[src/rtl/reg_file_sb_pkg.sv]
// Processor-wide register file constants and types.
// Shared by the register file, its read ports and the decode stage.
package reg_file_sb_pkg;

    localparam int WIDTH = 16;
    localparam int NREGS = 16;
    localparam int AW    = 4;

    typedef logic [WIDTH-1:0] word_t;
    typedef logic [AW-1:0]    reg_addr_t;

endpackage

[src/rtl/reg_read_port.sv]
// One synchronous read port: word select with same-edge write bypass,
// plus the post-update busy flag of the addressed register.
module reg_read_port
    import reg_file_sb_pkg::*;
(
    input  logic                        clk,
    input  logic                        reset,
    input  logic [NREGS-1:0][WIDTH-1:0] regs,
    input  logic [NREGS-1:0]            pending_nxt,
    input  reg_addr_t                   rd_addr,
    input  logic                        wr_en,
    input  reg_addr_t                   wr_addr,
    input  word_t                       wr_data,
    output word_t                       rd_data,
    output logic                        rd_busy
);

    word_t sel_data;
    logic  sel_busy;

    // A write landing on the same edge must be seen, not the stale array value.
    always_comb begin
        sel_data = regs[rd_addr];
        if (wr_en && (wr_addr == rd_addr)) begin
            sel_data = wr_data;
        end
        sel_busy = pending_nxt[rd_addr];
    end

    always_ff @(posedge clk or posedge reset) begin
        if (reset) begin
            rd_data <= '0;
            rd_busy <= 1'b0;
        end else begin
            rd_data <= sel_data;
            rd_busy <= sel_busy;
        end
    end

endmodule

[src/rtl/reg_file_sb.sv]
// 16x16 register file with two bypassed read ports and a one-deep-per-register
// write scoreboard used by decode for RAW hazard detection.
module reg_file_sb
    import reg_file_sb_pkg::*;
(
    input  logic             clk,
    input  logic             reset,
    input  logic             wr_en,
    input  reg_addr_t        wr_addr,
    input  word_t            wr_data,
    input  logic             rsv_en,
    input  reg_addr_t        rsv_addr,
    input  reg_addr_t        rs_addr,
    input  reg_addr_t        rt_addr,
    output word_t            rs_data,
    output word_t            rt_data,
    output logic             rs_busy,
    output logic             rt_busy,
    output logic [NREGS-1:0] busy_vec,
    output logic             rsv_conflict
);

    logic [NREGS-1:0][WIDTH-1:0] regs;
    logic [NREGS-1:0]            pending;
    logic [NREGS-1:0]            pending_nxt;
    logic                        conflict_nxt;

    // Reserve is applied after the write-clear so a same-edge reservation wins.
    always_comb begin
        pending_nxt = pending;
        if (wr_en) begin
            pending_nxt[wr_addr] = 1'b0;
        end
        if (rsv_en) begin
            pending_nxt[rsv_addr] = 1'b1;
        end
        conflict_nxt = rsv_en && pending[rsv_addr] &&
                       !(wr_en && (wr_addr == rsv_addr));
    end

    always_ff @(posedge clk or posedge reset) begin
        if (reset) begin
            regs         <= '0;
            pending      <= '0;
            rsv_conflict <= 1'b0;
        end else begin
            if (wr_en) begin
                regs[wr_addr] <= wr_data;
            end
            pending      <= pending_nxt;
            rsv_conflict <= conflict_nxt;
        end
    end

    assign busy_vec = pending;

    reg_read_port u_port_rs (
        .clk         (clk),
        .reset       (reset),
        .regs        (regs),
        .pending_nxt (pending_nxt),
        .rd_addr     (rs_addr),
        .wr_en       (wr_en),
        .wr_addr     (wr_addr),
        .wr_data     (wr_data),
        .rd_data     (rs_data),
        .rd_busy     (rs_busy)
    );

    reg_read_port u_port_rt (
        .clk         (clk),
        .reset       (reset),
        .regs        (regs),
        .pending_nxt (pending_nxt),
        .rd_addr     (rt_addr),
        .wr_en       (wr_en),
        .wr_addr     (wr_addr),
        .wr_data     (wr_data),
        .rd_data     (rt_data),
        .rd_busy     (rt_busy)
    );

endmodule

[config.mk]
export PLATFORM = asap7
export DESIGN_NAME = reg_file_sb
export DESIGN_NICKNAME = d
export VERILOG_FILES = /design/src/rtl/reg_file_sb_pkg.sv /design/src/rtl/reg_read_port.sv /design/src/rtl/reg_file_sb.sv
export SDC_FILE = /design/constraint.sdc
export NUM_CORES = 1
export LEC_CHECK = 0
export BUFFER_PORTS_ARGS = -buffer_cell BUFx2_ASAP7_75t_R
export CAP_MARGIN = 0
export CORE_UTILIZATION = 32
export CORNER = BC
export DETAILED_ROUTE_END_ITERATION = 8
export PLACE_DENSITY = 0.46
export SLEW_MARGIN = 40
export SYNTH_ARGS = -nofsm -noshare
export SYNTH_HDL_FRONTEND = slang
export SYNTH_HIERARCHICAL = 1
export SYNTH_MINIMUM_KEEP_SIZE = 0
export SYNTH_SLANG_ARGS = --single-unit
[constraint.sdc]
# times in ps, capacitances in fF
create_clock -name clk -period 658 [get_ports clk]
set_input_delay 98.7 -clock clk [delete_from_list [all_inputs] [get_ports clk]]
set_output_delay 98.7 -clock clk [all_outputs]
set_load 1 [all_outputs]
==> results of run 1 <==
## layout make-up
class                   count  area share (%)
multi-input cells        1388            44.9
flip-flops and latches    307            36.5
inverters                 453            6.29
tie cells                 307            4.21
repair buffers            118            3.43
well taps                 283            2.59
clock buffers              25            1.94
clock inverters             6           0.165
## sequential cells by signal, summed over array words and instances (netlist names)
signal / flops
u_port_rt/rd_busy: 1
busy_vec: 16
u_port_rt/rd_data: 16
u_port_rs/rd_busy: 1
regs: 256
rsv_conflict: 1
u_port_rs/rd_data: 16
## layout by cell type, fill, tap and decap left out, drive strengths merged, types with 60 or more instances in the layout
| cell | count |
|---|---|
| INV | 459 |
| NAND2 | 390 |
| OA21 | 318 |
| DFFASRHQN | 307 |
| TIEHI | 307 |
| OR2 | 156 |
| BUF | 143 |
| OA211 | 136 |
| OAI21 | 124 |
| AO221 | 60 |
## logic make-up (layout without fill, tap and decap cells)
family / Yosys count / in the layout / share of synthesized area, %
compound gates: 744 / 744 / 28.3
buf+inv: 637 / 602 / 13.5
simple gates: 632 / 632 / 18.7
flops: 307 / 307 / 38.8
xor+xnor: 12 / 12 / 0.670
other cells: 3 / 307 / 0.0437
## per-stage QoR
step           cells  instance area, um2  power [W]  setup slack (ps)  hold slack (ps)
2_1_floorplan   2639                 313    0.00168              38.9             43.1
3_3_place_gp    2850                 310    0.00177               253             48.0
3_5_place_dp    2853                 311    0.00177               251             47.7
4_1_cts         2884                 318    0.00230               324             33.0
5_1_grt         2887                 319    0.00237               326             36.3
6_report        2887                 319    0.00230               318             41.8
## cells in the mapped netlist, drive strengths merged (3+ instances only)
cell       number  area share (%)
INV           453             6.7
NAND2         390              11
OA21          318              11
DFFASRHQN     307              39
BUF           184             6.8
OR2           156             4.5
OA211         136             5.3
OAI21         124             4.8
AO221          60             2.9
AND2           52             1.5
AO21           44             1.4
OAI22          32             1.6
OR3            15            0.47
AO32           12            0.47
XOR2           12            0.67
AO33            8            0.39
OR4             7            0.24
AO211           6            0.47
NOR2            4            0.12
OR5             4            0.16
TIEHI           3           0.044
## power by group
part	internal [W]	switching, W
sequential	0.000850	0.0000990
clock	0.000265	0.000266
combinational	0.000398	0.000418
total	0.00151	0.000783
## worst max-delay path, delay by kind of cell
| family | cells | cell delay [ps] |
|---|---|---|
| AOI/OAI and AO/OA | 3 | 74 |
| and+or+nand+nor | 1 | 58 |
| buffers and inverters | 3 | 120 |
## layer usage
metal | up-vias | GRT usage, % | wire [um]
M7 | - | 0 | 0
M6 | 0 | 0 | 0
M5 | 0 | 1.31 | 170
M4 | 121 | 2.39 | 893
M3 | 1491 | 19.4 | 4230
M2 | 13100 | 26.6 | 3980
M1 | 7715 | - | -
## final timing paths
| kind | startpoint | end | slack [ps] |
|---|---|---|---|
| worst max-delay path | rt_addr[3] | u_port_rt/rd_data[14] | 318 |
| min in group asynchronous | reset | regs[78] | 47 |
| worst min register to register | regs[5] | regs[5] | 48 |
| worst max register to register | busy_vec[9] | u_port_rt/rd_busy | 473 |
| worst min-delay path | rsv_en | rsv_conflict | 42 |
| max in group asynchronous | reset | regs[112] | 480 |
==> impl_metrics.py, run 1 <==
metrics = {
    "clocking": {
        "cts_root_buffer": "BUFx8",
        "numCtsBuffers": 19,
        "ctsHoldBuffers": 0,
        "h-tree-depth": 1,
        "cts.path.max_buffers": 3,
        "cts_tree": "built",
        "cts_resized": 0,
        "clkLatencyLatePin_ps": 70,
        "cts.sinks": 307,
        "cts_setup_buffers": 0,
        "clkTransAtPathRegs_ps": 13,
    },
    "sta": {
        "fin_skew_ps": 5.29,
        "timing.final.crit_period_ps": 340,
        "fmax_mhz": 2940,
        "post-route-period-util_pct": 51.7,
        "drv_slew": 0,
        "finalHoldViolations": 0,
        "relSlewSlack_pct": 36.7,
        "worstMarginPinSlew_ps": 203,
        "timing.setup.tns_ps": 0,
        "grt_setup_unrepaired": "false",
        "setup_viol": 0,
    },
    "grt": {
        "grt_pass1_vias": 18700,
        "grt_max_degree": 103,
        "grt_usage_pct": 10.2,
        "grt_pass1_wl_um": 12900,
        "grt-ovfl-total": 0,
    },
    "synth": {
        "yosysSeqAreaShare_pct": 38.8,
        "synth_ff_type": "DFFASRHQNx1",
        "synth_cell_types": 36,
        "synthArstFlopShare_pct": 100,
        "ys_ff_latch": 307,
        "syn_inst": 2335,
        "ys_warn_count": 34,
        "synth.avg_cell_area_um2": 0.129,
        "synthesis.area_um2": 300,
    },
    "status": {
        "status": "complete, no violations",
    },
    "floorplan": {
        "die_w_um": 32.6,
        "rows": 113,
        "die_area_mm2": 0.00106,
        "start_util_pct": 32.2,
        "core-area_um2": 933,
        "die_h_um": 32.6,
        "top_level_ports": 87,
    },
    "layout": {
        "fillCellCount": 4589,
        "multi_input_area_um2": 143,
        "layout-drive-gt1-share_pct": 33.5,
        "finalNetCount": 2630,
        "syn2layout_area_growth_pct": 6.27,
        "finish.utilization_pct": 34.2,
        "diodes": 0,
        "regArea_um2": 116,
    },
    "routing": {
        "drtIter0Drc": 577,
        "ant_nets": 0,
        "drc": 0,
        "vias_per_cell": 7.75,
        "wl_per_cell_um": 3.21,
        "via_count": 22400,
        "dr.pass1.iters": 4,
        "drt_wl_total_um": 9280,
    },
    "worst_setup_path": {
        "crit_type": "input port to flop",
        "max_stage_delay_ps": 71,
        "cp_slowest_cell": "INVx2",
        "arrival_ps": 392,
        "crit_required_ps": 711,
        "cp_max_fo": 37,
        "cp_cell_sequence": "BUFx2 -> BUFx3 -> INVx2 -> AND2x2 -> AO33x2 -> OAI21x1 -> AO31x2",
        "cp-end-kind": "flop",
        "ff2ff_path_depth": 7,
        "crit_path_start_kind": "input port",
    },
    "worst_hold_path": {
        "hp-class": "input port to flop",
        "whs_path_depth": 2,
    },
    "job": {
        "cap_violations": 0,
    },
    "power": {
        "power.density_mw_per_mm2": 7200,
        "peakVddDrop_mv": 2.56,
        "leakage_nw": 165,
    },
    "placed_design": {
        "portBuffers": 86,
        "gp_congestion": 0.568,
        "dp_hpwl_um": 5520,
    },
}
Power figures use the tool's default switching activity.
==> inputs of run 2 (changes only) <==
- PLACE_DENSITY: 0.46 -> 0.48
- clock period: 658 -> 300 ps (I/O delays scaled with it)
==> impl_metrics.py, run 2 (synthesis results as in run 1) <==
metrics = {
    "status": {
        "status": "complete, no violations",
    },
    "layout": {
        "diodes": 0,
        "finalNetCount": 2673,
        "largest_reg_flops": 256,
        "syn2layout_area_growth_pct": 7.57,
        "layout-drive-gt1-share_pct": 34.7,
        "final_cell_mix": "INVx1, NAND2x1, OA21x2",
        "final_common_cell": "INVx1",
        "registers.top_by_ff_count": "regs",
        "finish.utilization_pct": 34.6,
    },
    "routing": {
        "ant_nets": 0,
        "wl_per_cell_um": 3.07,
        "drt_wl_total_um": 8990,
        "drtIter0Drc": 439,
        "drc": 0,
        "dr.pass1.iters": 4,
        "via_count": 22300,
        "vias_per_cell": 7.61,
    },
    "power": {
        "swShare_pct": 34.2,
        "seq_power_share_pct": 40.5,
        "p_sw_w": 0.00176,
        "p_int_w": 0.00338,
        "power.density_mw_per_mm2": 15900,
        "combPwrFrac_pct": 34.9,
        "peakVddDrop_mv": 4.70,
        "leakage_nw": 169,
        "clkPwrFrac_pct": 24.5,
    },
    "grt": {
        "grt_pass1_wl_um": 12800,
        "grt_pass1_vias": 19300,
        "grt_max_degree": 58,
        "grt_usage_pct": 9.90,
        "grt-ovfl-total": 0,
    },
    "worst_setup_path": {
        "max_stage_delay_ps": 56,
        "critical-path-top-delay-family": "flip-flops",
        "cp_slowest_cell": "DFFASRHQNx1",
        "crit_type": "flop to output port",
        "crit_buf_inv": 2,
        "cp_cell_sequence": "INVx1 -> BUFx2",
        "arrival_ps": 158,
        "cp_max_fo": 1,
        "cp-end-kind": "output port",
        "crit_required_ps": 255,
        "crit_path_start_kind": "flop",
    },
    "clocking": {
        "clkTransAtPathRegs_ps": 22,
        "cts.path.max_buffers": 3,
        "h-tree-depth": 1,
        "cts.sinks": 307,
        "numCtsBuffers": 19,
        "clkLatencyLatePin_ps": 73,
        "cts_tree": "built",
        "cts_root_buffer": "BUFx8",
    },
    "worst_hold_path": {
        "hp-class": "input port to flop",
    },
    "sta": {
        "relSlewSlack_pct": 49.7,
        "setup_viol": 0,
        "grt_setup_unrepaired": "false",
        "drv_slew": 0,
        "post-route-period-util_pct": 67.6,
        "timing.setup.tns_ps": 0,
        "finalHoldViolations": 0,
        "fin_skew_ps": 8.42,
        "worstMarginPinSlew_ps": 161,
        "hold_slack_ps": 7.05,
        "setup_slack_ps": 97.2,
        "timing.final.crit_period_ps": 203,
        "fmax_mhz": 4930,
    },
    "floorplan": {
        "top_level_ports": 87,
        "die_w_um": 32.6,
        "die_h_um": 32.6,
        "die_area_mm2": 0.00106,
        "core-area_um2": 933,
        "rows": 113,
        "start_util_pct": 32.2,
    },
    "placed_design": {
        "gp_congestion": 0.573,
        "portBuffers": 86,
        "dp_hpwl_um": 5970,
        "dp_slack_ps": 51.7,
    },
    "job": {
        "cap_violations": 0,
    },
}
==> run 2: changes by cell type in the layout (fill, tap and decap cells not counted), sizes merged <==
cell  change
BUF      +41
INV       +4
==> run 2: cell type report <==
cell class	instances	area, um2
clock buffers	23	6.53
clock inverters	10	0.977
fillers	4583	610
inverters	453	20.1
multi-input cells	1388	143
flip-flops and latches	307	116
well taps	283	8.25
tie cells	307	13.4
repair buffers	161	14.0
==> run 2: stage by stage <==
step / area, um2 / cells / total power, W
after detailed placement: 315 / 2892 / 0.00389
after global routing: 323 / 2932 / 0.00530
after CTS: 323 / 2932 / 0.00515
after floorplan: 314 / 2639 / 0.00365
final: 323 / 2932 / 0.00514
after global placement: 315 / 2892 / 0.00389
==> run 2: final timing paths <==
path / start / to / slack, ps / cells after the start
worst max-delay path: u_port_rs/rd_data[3] / rs_data[3] / 97 / 2
worst min-delay path: rsv_addr[3] / busy_vec[11] / 7 / 3
worst max register to register: busy_vec[9] / u_port_rs/rd_busy / 111 / 7
worst min register to register: regs[134] / regs[134] / 48 / 2
max in group asynchronous: reset / busy_vec[15] / 166 / 5
min in group asynchronous: reset / regs[197] / 15 / 4
==> run 2: what timing repair did <==
action                                 4_1_cts  5_1_grt
endpoints found under the hold margin       23        0
setup buffers                                0        0
hold buffers                                 7        0
resized for setup                            0        0
==> run 2: worst min-delay path, delay by kind of cell <==
kind / cells / cell delay, ps
AO/OA/AOI/OAI: 1 / 11
AND/OR/NAND/NOR: 1 / 16
buffers and inverters: 1 / 19
==> run 2: power groups by stage <==
stage / registers [W] / logic, W / clock network [W]
finish: 0.00208 / 0.00179 / 0.00126
global route: 0.00210 / 0.00188 / 0.00132
CTS: 0.00208 / 0.00179 / 0.00128
detailed placement: 0.00211 / 0.00178 / 0
global placement: 0.00212 / 0.00177 / 0
floorplan: 0.00209 / 0.00155 / 0
==> run 2: per-layer routing <==
layer	part of all wire [%]	global-route usage, %	wire length (um)
M7	0	0	0
M6	0	0	0
M5	1.6	1.22	140
M4	9.6	2.50	865
M3	47	19.8	4250
M2	42	24.8	3730
==> inputs of run 3 (changes only) <==
- PLACE_DENSITY: 0.48 -> 0.46
- clock period: 300 -> 190 ps (I/O delays scaled with it)
==> impl_metrics.py, run 3 (synthesis results as in run 1) <==
metrics = {
    "routing": {
        "vias_per_cell": 7.48,
        "dr_wl_m4_um": 851,
        "top_layer": "M5",
        "ant_nets": 0,
        "m3WireLength_um": 4300,
        "dr.pass1.iters": 4,
        "wl_per_cell_um": 3.01,
        "drtIter0Drc": 534,
        "wirelength_m2_um": 4060,
        "drc": 0,
        "drt_wl_total_um": 9350,
        "via_count": 23200,
    },
    "clocking": {
        "cts.path.max_buffers": 3,
        "cts.sinks": 307,
        "cts_tree": "built",
        "numCtsBuffers": 20,
        "cts_root_buffer": "BUFx8",
        "clkLatencyLatePin_ps": 72,
        "h-tree-depth": 1,
        "clkTransAtPathRegs_ps": 18,
    },
    "sta": {
        "drv_slew": 0,
        "fmax_mhz": 5440,
        "post-route-period-util_pct": 96.8,
        "finalHoldViolations": 0,
        "worstMarginPinSlew_ps": 139,
        "grt_setup_unrepaired": "true",
        "hold_slack_ps": 3.75,
        "setup_viol": 0,
        "timing.final.crit_period_ps": 184,
        "timing.setup.tns_ps": 0,
        "fin_skew_ps": 6.95,
        "relSlewSlack_pct": 56.7,
    },
    "worst_setup_path": {
        "cp_slowest_cell": "DFFASRHQNx1",
        "cp_max_fo": 3,
        "crit_path_start_kind": "flop",
        "crit_type": "flop to flop",
        "cp_cell_sequence": "INVx1 -> AO32x1 -> AND2x2 -> AO21x1 -> OA211x2 -> OR3x1 -> OA21x2",
        "crit_required_ps": 259,
        "cp-end-kind": "flop",
        "arrival_ps": 253,
        "reg2reg_from": "busy_vec[9]",
        "crit_start": "busy_vec[9]",
        "max_stage_delay_ps": 47,
    },
    "layout": {
        "final_cell_mix": "INVx1, NAND2x1, OA21x2",
        "final_cell_area_um2": 343,
        "finish.utilization_pct": 36.7,
        "largest_reg_flops": 256,
        "syn2layout_area_growth_pct": 14.1,
        "finalNetCount": 2845,
        "registers.top_by_ff_count": "regs",
        "diodes": 0,
        "final_common_cell": "INVx1",
        "layout-drive-gt1-share_pct": 38.7,
    },
    "floorplan": {
        "rows": 113,
        "die_h_um": 32.6,
        "top_level_ports": 87,
        "start_util_pct": 32.2,
        "die_w_um": 32.6,
        "die_area_mm2": 0.00106,
        "core-area_um2": 933,
    },
    "placed_design": {
        "placed_cell_area_um2": 332,
        "dp_hpwl_um": 6800,
        "portBuffers": 86,
        "gp_congestion": 0.589,
    },
    "grt": {
        "grt_usage_pct": 10.3,
        "grt_max_degree": 70,
        "grt_pass1_wl_um": 13200,
        "grt_pass1_vias": 19900,
        "grt-ovfl-total": 0,
    },
    "status": {
        "status": "complete, no violations",
    },
    "power": {
        "power.density_mw_per_mm2": 24500,
        "peakVddDrop_mv": 7.40,
        "leakage_nw": 189,
    },
    "worst_hold_path": {
        "worstHoldStart": "rsv_addr[2]",
        "hp-class": "input port to flop",
    },
    "job": {
        "cap_violations": 0,
    },
}
[run 3: changes by cell type in the layout (fill, tap and decap cells not counted), sizes merged]
cell  before  now
BUF      184  362
INV      463  458
[run 3: worst paths after layout]
check	slack, ps	cells after the start	to
setup / recovery	6	7	u_port_rs/rd_busy
hold / removal	4	4	busy_vec[9]
setup reg to reg	6	7	u_port_rs/rd_busy
hold reg to reg	48	2	regs[146]
max in group asynchronous	110	6	regs[7]
min in group asynchronous	14	4	u_port_rs/rd_data[2]
[run 3: area by class of cell]
| type | count | area (um2) |
|---|---|---|
| tie cells | 307 | 13.4 |
| repair buffers | 332 | 32.8 |
| multi-input cells | 1388 | 143 |
| flip-flops and latches | 307 | 116 |
| clock inverters | 5 | 0.408 |
| well taps | 283 | 8.25 |
| inverters | 453 | 20.1 |
| fillers | 4728 | 590 |
| clock buffers | 30 | 7.89 |
[run 3: per-layer routing]
metal / global-route usage [%] / vias to the layer above
M1: - / 8144
M2: 26.8 / 13600
M3: 19.7 / 1350
M4: 2.44 / 108
M5: 1.19 / 0
M6: 0 / 0
M7: 0 / -
[run 3: power by group]
part           total (W)  internal (W)  switching [W]
clock network    0.00212       0.00117       0.000946
logic            0.00301       0.00149        0.00151
registers        0.00328       0.00294       0.000339
[run 3: per-stage QoR]
step           power (W)  instances  setup WS [ps]
2_1_floorplan    0.00576       2639          -22.9
3_3_place_gp     0.00629       3042          -27.1
3_5_place_dp     0.00631       3042          -28.4
4_1_cts          0.00844       3104           3.45
5_1_grt          0.00867       3105          -1.43
6_report         0.00840       3105           6.14
[run 3: worst max-delay path, delay by kind of cell, from the launching register on]
family	cells	cell delay, ps
compound gates	4	81
flops	1	47
simple gates	2	39
buf+inv	1	11
[run 3: timing repair]
action / in CTS / in global routing
gates resized for setup: 0 / 1
endpoints found under the setup margin: 0 / 2
endpoints found under the hold margin: 265 / 0
hold buffers: 27 / 0
setup buffers: 0 / 1
